$ cat config.mk
export PLATFORM = asap7
export DESIGN_NAME = pc_sequencer
export DESIGN_NICKNAME = d
export VERILOG_FILES = /design/src/rtl/pcseq_pkg.sv /design/src/rtl/pcseq_prio.sv /design/src/rtl/pc_sequencer.sv
export SDC_FILE = /design/constraint.sdc
export NUM_CORES = 1
export LEC_CHECK = 0
export BUFFER_PORTS_ARGS = -buffer_cell BUFx4_ASAP7_75t_R
export CORE_MARGIN = 1
export CORE_UTILIZATION = 55
export CORNER = WC
export DETAILED_ROUTE_END_ITERATION = 7
export PLACE_DENSITY_LB_ADDON = 0.05
export SYNTH_ARGS = -nofsm -noshare
export SYNTH_HDL_FRONTEND = slang
export SYNTH_SLANG_ARGS = --single-unit
$ cat constraint.sdc
# times in ps, capacitances in fF
create_clock -name clk -period 1900 [get_ports clk]
set_clock_uncertainty 5 [all_clocks]
set_input_delay 380 -clock clk [delete_from_list [all_inputs] [get_ports clk]]
set_output_delay 380 -clock clk [all_outputs]
set_load 1 [all_outputs]
$ cat src/rtl/pcseq_pkg.sv
// Shared types and defaults for the IF-stage next-PC sequencer.
package pcseq_pkg;

  typedef logic [31:2] word_addr_t;

  typedef enum logic [1:0] {
    BOOT = 2'd0,
    RUN  = 2'd1,
    PEND = 2'd2
  } state_t;

  // Encoded in ascending priority so a held redirect can be compared with '>'.
  typedef enum logic [2:0] {
    SRC_SEQ  = 3'd0,
    SRC_JMP  = 3'd1,
    SRC_BR   = 3'd2,
    SRC_ERET = 3'd3,
    SRC_EXC  = 3'd4
  } src_t;

  localparam word_addr_t DEF_START_ADDR = 30'h0000BFF;
  localparam word_addr_t DEF_EXC_VECTOR = 30'h0000C00;

endpackage

$ cat src/rtl/pcseq_prio.sv
// Priority encoder and target mux for next-PC sources.
// Exception/eret levels exist only when PCSEQ_EXC_EN is defined.
module pcseq_prio
  import pcseq_pkg::*;
#(
  parameter word_addr_t EXC_VECTOR = DEF_EXC_VECTOR
) (
  input  logic [31:2] pc,
  input  logic        exc_req,
  input  logic        eret_req,
  input  logic [31:2] epc,
  input  logic        branch_req,
  input  logic [31:2] branch_target,
  input  logic        jump_req,
  input  logic [31:2] jump_target,
  output src_t        src,
  output logic [31:2] target
);

  always_comb begin
    src    = SRC_SEQ;
    target = pc + 30'd1;
`ifdef PCSEQ_EXC_EN
    if (exc_req) begin
      src    = SRC_EXC;
      target = EXC_VECTOR;
    end else if (eret_req) begin
      src    = SRC_ERET;
      target = epc;
    end else
`endif
    if (branch_req) begin
      src    = SRC_BR;
      target = branch_target;
    end else if (jump_req) begin
      src    = SRC_JMP;
      target = jump_target;
    end
  end

`ifndef PCSEQ_EXC_EN
  logic unused_exc;
  assign unused_exc = ^{exc_req, eret_req, epc, EXC_VECTOR};
`endif

endmodule

$ cat src/rtl/pc_sequencer.sv
// Next-PC controller for the IF stage: source select, redirect holding, flushes.
// Optional exception/eret sources are enabled with PCSEQ_EXC_EN.
module pc_sequencer
  import pcseq_pkg::*;
#(
  parameter word_addr_t START_ADDR = DEF_START_ADDR,
  parameter word_addr_t EXC_VECTOR = DEF_EXC_VECTOR
) (
  input  logic        clk,
  input  logic        reset,
  input  logic [31:2] pc,
  input  logic        imem_ready,
  input  logic        stall_req,
  input  logic        jump_req,
  input  logic [31:2] jump_target,
  input  logic        branch_req,
  input  logic [31:2] branch_target,
  input  logic        exc_req,
  input  logic        eret_req,
  input  logic [31:2] epc,
  output logic [31:2] npc,
  output logic        pc_write,
  output logic        flush_ifid,
  output logic        flush_idex,
  output logic        redirect_pending,
  output logic [31:0] stall_cycles
);

  state_t      state, state_next;
  word_addr_t  pend_pc;
  src_t        pend_src;
  src_t        sel_src;
  word_addr_t  sel_target;
  logic        pend_load;

  pcseq_prio #(
    .EXC_VECTOR(EXC_VECTOR)
  ) u_prio (
    .pc            (pc),
    .exc_req       (exc_req),
    .eret_req      (eret_req),
    .epc           (epc),
    .branch_req    (branch_req),
    .branch_target (branch_target),
    .jump_req      (jump_req),
    .jump_target   (jump_target),
    .src           (sel_src),
    .target        (sel_target)
  );

  always_ff @(posedge clk) begin
    if (!reset) begin
      state        <= BOOT;
      pend_pc      <= '0;
      pend_src     <= SRC_SEQ;
      stall_cycles <= '0;
    end else begin
      state <= state_next;
      if (pend_load) begin
        pend_pc  <= sel_target;
        pend_src <= sel_src;
      end
      if (state != BOOT && !pc_write && stall_cycles != '1)
        stall_cycles <= stall_cycles + 32'd1;
    end
  end

  always_comb begin
    state_next       = state;
    npc              = pc;
    pc_write         = 1'b0;
    flush_ifid       = 1'b0;
    flush_idex       = 1'b0;
    redirect_pending = 1'b0;
    pend_load        = 1'b0;
    unique case (state)
      BOOT: begin
        npc        = START_ADDR;
        state_next = RUN;
      end
      RUN: begin
        if (sel_src != SRC_SEQ) begin
          // Redirect beats stall: the stalled instruction is flushed anyway.
          npc        = sel_target;
          flush_ifid = 1'b1;
          flush_idex = (sel_src != SRC_JMP);
          if (imem_ready) begin
            pc_write = 1'b1;
          end else begin
            pend_load  = 1'b1;
            state_next = PEND;
          end
        end else if (!stall_req && imem_ready) begin
          npc      = sel_target;
          pc_write = 1'b1;
        end
      end
      PEND: begin
        redirect_pending = 1'b1;
        pc_write         = imem_ready;
        npc              = pend_pc;
        // Only a strictly higher-priority source replaces the held target.
        if (sel_src > pend_src) begin
          npc        = sel_target;
          flush_ifid = 1'b1;
          flush_idex = (sel_src != SRC_JMP);
          pend_load  = !imem_ready;
        end
        if (imem_ready)
          state_next = RUN;
      end
      default: state_next = BOOT;
    endcase
  end

endmodule

==> metrics, run 1 <==
setup TNS 0 ps; layout cell share with drive strength beyond 1 45.6%; PwrDens 992 nW/um^2; final wirelength ~2 mm; # resized after CTS 0; num ports approximately 190; worst min path class flop to flop; Synth area leaders DFFHQNx1, BUFx2, OA211x2; die area 194 um^2; CTS tree done; Worst-Skew Late Latency 93 ps; routed wire length per instance about 2.4 um; crit path max fanout 45; critical path data arrival time 943 ps; gp weighted congestion roughly 0.57; nets about 890; area grow syn2layout 18.9%; die width 13.9 um; num rows between 40 and 50; library cells used by synthesis 36; drt drc 0; top_reg_cell synth DFFHQNx1; post-DP HPWL about 1.5 mm; worst rel slew slack 17.2%; vias per inst just over 8; sequential area share after synthesis between 20% and 30%; startpoint types input port; root buf cell BUFx4; Pleak between 1000 and 1500 nW; largest net degree at the start of global routing between 60 and 70; Final Util 67.5%; Worst IR Drop VDD ~0.57 mV; Post-Syn Nets approximately 800; Least-Margin Pin Slew ~270 ps; synthesized area just under 80 um^2; async set-or-reset flop fraction in the synthesized netlist 0%; Reg clk slew, reported paths 34 ps; vias in the first global route roughly 6400; endpoint class of the critical path output pin; clock buffer count from CTS 9; IO buf count roughly 160; Core ar. around 140 um^2; Final ANT Viol Nets 0; f_max 753 MHz; WS Path Type input port to output pin; Mean Syn Cell Area between 0.1 and 0.15 um^2; final worst-path cycle share between 60% and 70%; area leader, netlist DFFHQNx1; Overflow after GRT 0; Ant. Diodes 0; Post-CTS Setup Inserts 0; Post-CTS Hold Buffers 0; CTS sink count 66; Clock Path Buffers 2; htree depth 3; Final Critical Period ~1300 ps; fillers between 700 and 800; synthesized flop and latch total 66; RSZ-0062 raised after global routing false; pre-CTS WS a little under 600 ps; initial core utilization between 50% and 60%; GRT Total Usage ~13%; Yosys top cell area share between 20% and 30%; Iter 0 DRT Violations ~240; final worst setup slack around 570 ps; chip height 13.9 um; vias between 6000 and 7000; final hold violation count 0; worst path required time 1515 ps; synth warn 1; final setup vio count 0; Slew Limit Fails 0; Pre-antenna DRT Iters 4; total power roughly 92 uW; Gate Count Post-Synth 669; first-pass GRT wire length 3.16 mm; max_cap viols 0; outcome complete, no violations
## registers in the layout (all words and copies together) (netlist names)
signal and cells:
pend_pc 30, pend_src 2, stall_cycles 32, state 2
## cell type report
type / count / area (um^2) / area share, %
Clock buffer: 14 / 1.78 / 1.91
Clock inverter: 2 / 0.175 / 0.188
Inverter: 54 / 2.36 / 2.54
Multi-Input combinational cell: 462 / 50.1 / 53.8
Sequential cell: 66 / 19.2 / 20.7
Tap cell: 86 / 2.51 / 2.69
Timing Repair Buffer: 167 / 16.9 / 18.2
## cell usage after synthesis (3+ instances only)
| cell type | count |
|---|---|
| OAI21x1 | 22 |
| AO32x1 | 5 |
| DFFHQNx1 | 66 |
| XNOR2x2 | 16 |
| AND2x2 | 23 |
| INVx1 | 54 |
| XOR2x2 | 13 |
| AO22x1 | 14 |
| NOR2x1 | 11 |
| OR2x2 | 7 |
| AO222x2 | 14 |
| NAND2x1 | 65 |
| OA21x2 | 30 |
| OR3x1 | 33 |
| OR4x1 | 5 |
| AND4x1 | 12 |
| AND3x1 | 37 |
| AOI21x1 | 7 |
| OA211x2 | 51 |
| AO221x1 | 17 |
| AO21x1 | 40 |
| OR5x1 | 6 |
| BUFx2 | 84 |
| OR5x2 | 3 |
| AND5x1 | 15 |
| OR4x2 | 5 |
## cell families after synthesis
group / synth area share, %
and+or+nand+nor: 26.8
xor gates and xnor gates: 5.94
buffers and inverters: 11.4
DFF: 24.6
AOI/OAI and AO/OA: 31.3
## placed cells by master, fill, tap and decap left out, types with 6 or more instances in the layout
cell type	netlist	layout
AO221x1	17	17
OR3x1	33	33
OAI21x1	22	22
AND4x1	12	12
DFFHQNx1	66	66
OA21x2	30	30
AND2x2	23	23
AO22x1	14	14
INVx1	54	54
OA211x2	51	51
AND3x1	37	37
XOR2x2	13	13
AND5x1	15	15
BUFx2	84	6
AOI21x1	7	7
OR2x2	7	7
NAND2x1	65	65
NOR2x1	11	11
AO21x1	40	40
XNOR2x2	16	16
OR5x1	6	6
AO222x2	14	14
BUFx4	0	170
## layer usage
| metal | global-route usage (%) | up-vias | wire length, um |
|---|---|---|---|
| M1 | - | 2608 | - |
| M2 | 29.3 | 3607 | 757 |
| M4 | 3.90 | 107 | 255 |
| M3 | 23.3 | 569 | 895 |
| M5 | 4.99 | 0 | 110 |
| M7 | 0 | - | 0 |
| M6 | 0 | 0 | 0 |
## stage by stage
stage / hold WS, ps / instance area [um^2] / std cells
2_1_floorplan: 75.1 / 78.3 / 669
3_5_place_dp: 79.6 / 91.1 / 835
6_report: 79.9 / 93.1 / 851
5_1_grt: 83.9 / 93.1 / 851
3_3_place_gp: 78.7 / 91.1 / 835
4_1_cts: 80.1 / 93.1 / 851
## where the power goes
group          switching, mW  internal, mW  total [mW]
logic                 0.0129        0.0163      0.0302
registers            0.00125        0.0344      0.0358
clock network         0.0124        0.0138      0.0263
total                 0.0265        0.0645      0.0923
## final timing paths
kind | startpoint | to | slack [ps] | depth (start not counted)
setup reg to reg | stall_cycles[2] | stall_cycles[31] | 1280 | 6
setup / recovery | branch_req | npc[21] | 572 | 8
hold / removal | stall_cycles[23] | stall_cycles[23] | 80 | 1
hold reg to reg | stall_cycles[23] | stall_cycles[23] | 80 | 1
## critical path, stage by stage
cell and delay, ps:
BUFx4 74, OR2x2 76, AO21x1 71, NAND2x1 98, AND2x2 87, AO32x1 56
AO221x1 47, BUFx4 42
Note: power is estimated with default switching activity, not from simulation.
==> inputs of run 2 (changes only) <==
CORE_UTILIZATION = 53   (was 55)
clock period = 1329 ps   (was 1900 ps; I/O delays follow)
==> run 2 against run 1 <==
Against the previous run: wire length up 2.6%; via count up 0.67%; combinational power up 43%.
==> metrics, run 2 (synthesized netlist as in run 1, its figures left out) <==
outcome complete, no violations; PwrDens 1460 nW/um^2; CTS tree done; Post-CTS Hold Buffers 0; # resized after CTS 0; clock buffer count from CTS 9; vias in the first global route ~6500; cell area after layout around 93 um^2; Worst IR Drop VDD ~0.5 mV; Worst-Skew Late Latency about 94 ps; Final Critical Period about 1100 ps; fillers about 830; Clock Path Buffers 2; worst min path class flop to flop; Core ar. 144 um^2; final hold violation count 0; initial core utilization a little over half; Iter 0 DRT Violations 248; Final ANT Viol Nets 0; worst rel slew slack a little over a tenth; vias per inst a little over 8; WS Path Type input port to output pin; Placed Area a little over 90 um^2; crit path max fanout 45; layout cell share with drive strength beyond 1 around 46%; max_cap viols 0; final wirelength approximately 2.1 mm; worst path required time roughly 1100 ps; setup TNS 0 ps; pre-CTS WS roughly 240 ps; routed wire length per instance 2.43 um; RSZ-0062 raised after global routing false; GRT Total Usage ~12%; IO buf count 161; chip height roughly 14 um; M3 WL 929 um; r2r startpoint stall_cycles[2]; largest net degree at the start of global routing 67; commonest cells after routing, fill and taps aside BUFx4, DFFHQNx1, NAND2x1; area grow syn2layout 19.3%; htree depth 3; vias 6937; gp weighted congestion approximately 0.56; Slowest-stage cell, CP NAND2x1; Overflow after GRT 0; CTS sink count 66; root buf cell BUFx4; biggest regs stall_cycles: 32 flops, pend_pc: 30 flops; Slew Limit Fails 0; CP bufs+invs 2; Worst setup startpoint branch_req; commonest non-fill, non-tap cell in the layout BUFx4; Pleak 1230 nW; Ant. Diodes 0; CP most frequent cell BUFx4; final worst setup slack between 200 and 250 ps; drt drc 0; f_max roughly 900 MHz; Reg clk slew, reported paths ~35 ps; die area 200 um^2; critical path cell sequence BUFx4, OR2x2, AO21x1, NAND2x1, AND2x2, AO32x1, AO221x1, BUFx4; M4 wire length between 200 and 300 um; Largest Register stall_cycles; routed length on M2 782 um; final setup vio count 0; nets between 800 and 900; startpoint types input port; max FFs per register 32; first-pass GRT wire length roughly 3.2 mm; endpoint class of the critical path output pin; total power roughly 140 uW; Pre-antenna DRT Iters 4; Least-Margin Pin Slew 285 ps; CP top delay family simple AND/OR/NAND/NOR gates; CP peak stage delay approximately 110 ps; hold_sp stall_cycles[27]; num rows 44; critical path data arrival time ~830 ps; Post-CTS Setup Inserts 0; num ports 194; post-DP HPWL around 1.5 mm; die width roughly 14 um; final worst-path cycle share a little over four fifths; Final Util around 65%
==> run 2: final cells by class <==
class                   instances  area, um^2  share of cell area [%]
clock buffers                  15        2.11                    2.26
clock inverters                 1       0.102                   0.109
inverters                      54        2.36                    2.53
multi-input cells             462        50.1                    53.7
flip-flops and latches         66        19.2                    20.6
well taps                      88        2.57                    2.75
repair buffers                167        16.9                    18.1
==> run 2: path summary, 6_finish.rpt <==
kind                                    endpoint  slack, ps  cells after the start
worst max-delay path                     npc[21]        223                      8
worst min-delay path            stall_cycles[27]         80                      1
worst max register to register  stall_cycles[31]        704                      6
worst min register to register  stall_cycles[27]         80                      1
==> run 2: worst reg2reg max path: stages (launching register included) <==
cell,delay [ps]
DFFHQNx1,104
OR5x2,110
OR4x2,97
OR2x2,53
OR5x1,123
OR5x1,90
AOI21x1,20
==> run 2: stage by stage <==
step | hold WS (ps) | cells
6_report | 79.6 | 853
5_1_grt | 81.9 | 853
4_1_cts | 80.2 | 853
3_5_place_dp | 80.0 | 837
3_3_place_gp | 78.7 | 837
2_1_floorplan | 75.1 | 669
==> run 2: power breakdown <==
part | switching, mW | leakage, nW | internal [mW]
combinational | 0.0186 | 1020 | 0.0235
clock | 0.0179 | 41.1 | 0.0243
sequential | 0.00177 | 172 | 0.0492
==> run 2: routing by layer <==
| metal | global-route usage [%] | vias to the layer above |
|---|---|---|
| M1 | - | 2608 |
| M2 | 28.8 | 3685 |
| M3 | 23.6 | 542 |
| M4 | 4.15 | 100 |
| M5 | 4.48 | 2 |
| M6 | 0 | 0 |
| M7 | 0 | - |
==> inputs of run 3 (changes only) <==
ABC_AREA = 1   (was unset)
CORE_UTILIZATION = 50   (was 53)
clock period = 900 ps   (was 1329 ps; I/O delays follow)
==> run 3 against run 2 <==
Against the previous run: sequential share of layout area fell by 3.6 points; clock-buffer cell count fell by 2; design area rose by 21%; first-iteration DRC count fell by 38%; die area rose by 23%; synthesized cell count rose by 25%; global-route usage fell by 0.83 points; power rose by 65%; non-clock buffer count rose by 6; critical path depth rose by 3; via count rose by 12%; critical path type unchanged; largest cell class unchanged; largest power group is now the clock network.
==> metrics, run 3 <==
biggest regs stall_cycles: 32 flops, pend_pc: 30 flops; Pleak 1420 nW; Worst-Skew Late Latency about 94 ps; PwrDens 1990 nW/um^2; top_reg_cell synth DFFHQNx1; critical path data arrival time about 640 ps; Final Critical Period ~820 ps; vias per inst 7.23; async set-or-reset flop fraction in the synthesized netlist 0%; die area ~250 um^2; worst rel slew slack ~18%; most frequent cell after synthesis NAND2x1; root buf cell BUFx4; drt drc 0; largest net degree at the start of global routing 47; f_max about 1200 MHz; final non-filler cell total about 1100; first-pass GRT wire length 3.71 mm; WS Path Type input port to output pin; RSZ-0062 raised after global routing false; IO buf count about 160; Post-CTS Hold Buffers 0; synthesized flop and latch total 66; Overflow after GRT 0; startpoint types input port; area grow syn2layout 20.2%; commonest non-fill, non-tap cell in the layout BUFx4; crit path max fanout 6; Post-Syn Nets between 900 and 1000; GRT Total Usage a little under an eighth; final hold violation count 0; Final ANT Viol Nets 0; Placed Area approximately 110 um^2; Multi-input gate area 66.5 um^2; chip height ~16 um; Placed Cells approximately 1100; fillers about 1000; total power ~230 uW; GR Util M3 between 20% and 30%; library cells used by synthesis 40; num rows 50; post-DP HPWL approximately 1.8 mm; Yosys top cell area share between 20 and 25%; CTS tree done; layout cell share with drive strength beyond 1 32.5%; Storage cell area between 15 and 20 um^2; CTS sink count 66; Final Util roughly three fifths; sequential area share after synthesis 20.4%; final setup vio count 0; Ant. Diodes 0; synthesized area 94.2 um^2; vias in the first global route ~7700; htree depth 3; max FFs per register 32; Clock Path Buffers 2; vias approximately 8000; Least-Margin Pin Slew ~260 ps; initial core utilization a little over 50%; Reg clk slew, reported paths 38 ps; M4 Usage GRT 2.92%; Synth area leaders DFFHQNx1, NAND2x1, AOI21x1; Post-CTS Setup Inserts 0; nets between 1000 and 1500; Slew Limit Fails 0; routed wire length per instance roughly 2.2 um; # resized after CTS 0; outcome complete, no violations; Iter 0 DRT Violations between 150 and 200; Gate Count Post-Synth around 840; Top Usage Layer GRT M3; pre-CTS WS 75.4 ps; die width roughly 16 um; gp weighted congestion a little under 0.6; num ports 194; worst min path class flop to flop; Pre-antenna DRT Iters 4; final hold slack approximately 73 ps; Synth top cells by count NAND2x1, AOI21x1, INVx1; final worst-path cycle share roughly nine tenths; M2 usage 24.0%; commonest cells after routing, fill and taps aside BUFx4, NAND2x1, AOI21x1; final wirelength 2.33 mm; Largest Register stall_cycles; routed length on M2 roughly 810 um; final worst setup slack between 70 and 80 ps; cell area after layout 113 um^2; clock buffer count from CTS 9; M3 WL between 1 and 1.5 mm; worst path required time between 700 and 800 ps; Worst IR Drop VDD 0.753 mV; endpoint class of the critical path output pin; Mean Syn Cell Area 0.113 um^2; area leader, netlist DFFHQNx1; max_cap viols 0; Core ar. about 180 um^2; setup TNS 0 ps; synth warn 1; M4 wire length 206 um
-- run 3: cell types whose count changed after synthesis, moves of 13 or more --
cell     before  now
AOI21x1       7   92
OR3x1        33    2
AND5x1       15    0
XNOR2x2      16    3
AND3x1       37   12
AO21x1       40   85
OA211x2      51    2
BUFx2        84   34
OAI21x1      22   38
AO222x2      14    0
NOR2x1       11   84
XOR2x2       13   33
INVx1        54   89
NAND2x1      65  132
-- run 3: layout make-up --
cell class | count | area share (%)
sequential | 66 | 17.0
clock buffer | 13 | 2.15
clock inverter | 3 | 0.296
timing repair buffer | 173 | 15.4
multi-input combinational | 625 | 58.7
inverter | 97 | 3.94
tap | 100 | 2.57
-- run 3: worst paths after layout --
check / from / end / slack, ps / cells past startpoint
min reg2reg: stall_cycles[31] / stall_cycles[31] / 73 / 1
min: stall_cycles[31] / stall_cycles[31] / 73 / 1
max reg2reg: state[1] / pend_pc[27] / 218 / 8
max: pc[2] / npc[14] / 75 / 11
-- run 3: logic make-up (layout without fill, tap and decap cells) --
logic type / count (synthesis) / count (layout) / share of synthesized area, %
flops: 66 / 66 / 20.4
xor+xnor: 36 / 36 / 6.13
buf+inv: 144 / 286 / 9.05
compound gates: 302 / 302 / 35.7
simple gates: 287 / 287 / 28.7
-- run 3: routing by layer --
layer	up-vias	part of all wire, %
M1	3044	-
M2	4182	35
M3	458	52
M4	107	8.8
M5	0	4.6
M6	0	0
M7	-	0
-- run 3: worst max-delay path: stages --
cell and delay (ps):
BUFx4 38, NAND2x1 36, NOR2x1 58, NAND2x1 68, NOR2x1 52, XOR2x2 53
OAI21x1 18, INVx1 24, AO21x1 40, NAND3x1 27, BUFx4 44
-- run 3: power breakdown --
group          switching, mW  leakage, nW  internal, mW  total (mW)
Sequential           0.00216          171        0.0723      0.0746
Combinational         0.0382         1190        0.0348      0.0741
Clock                 0.0307         54.8        0.0458      0.0765
Total                 0.0710         1420         0.153       0.225
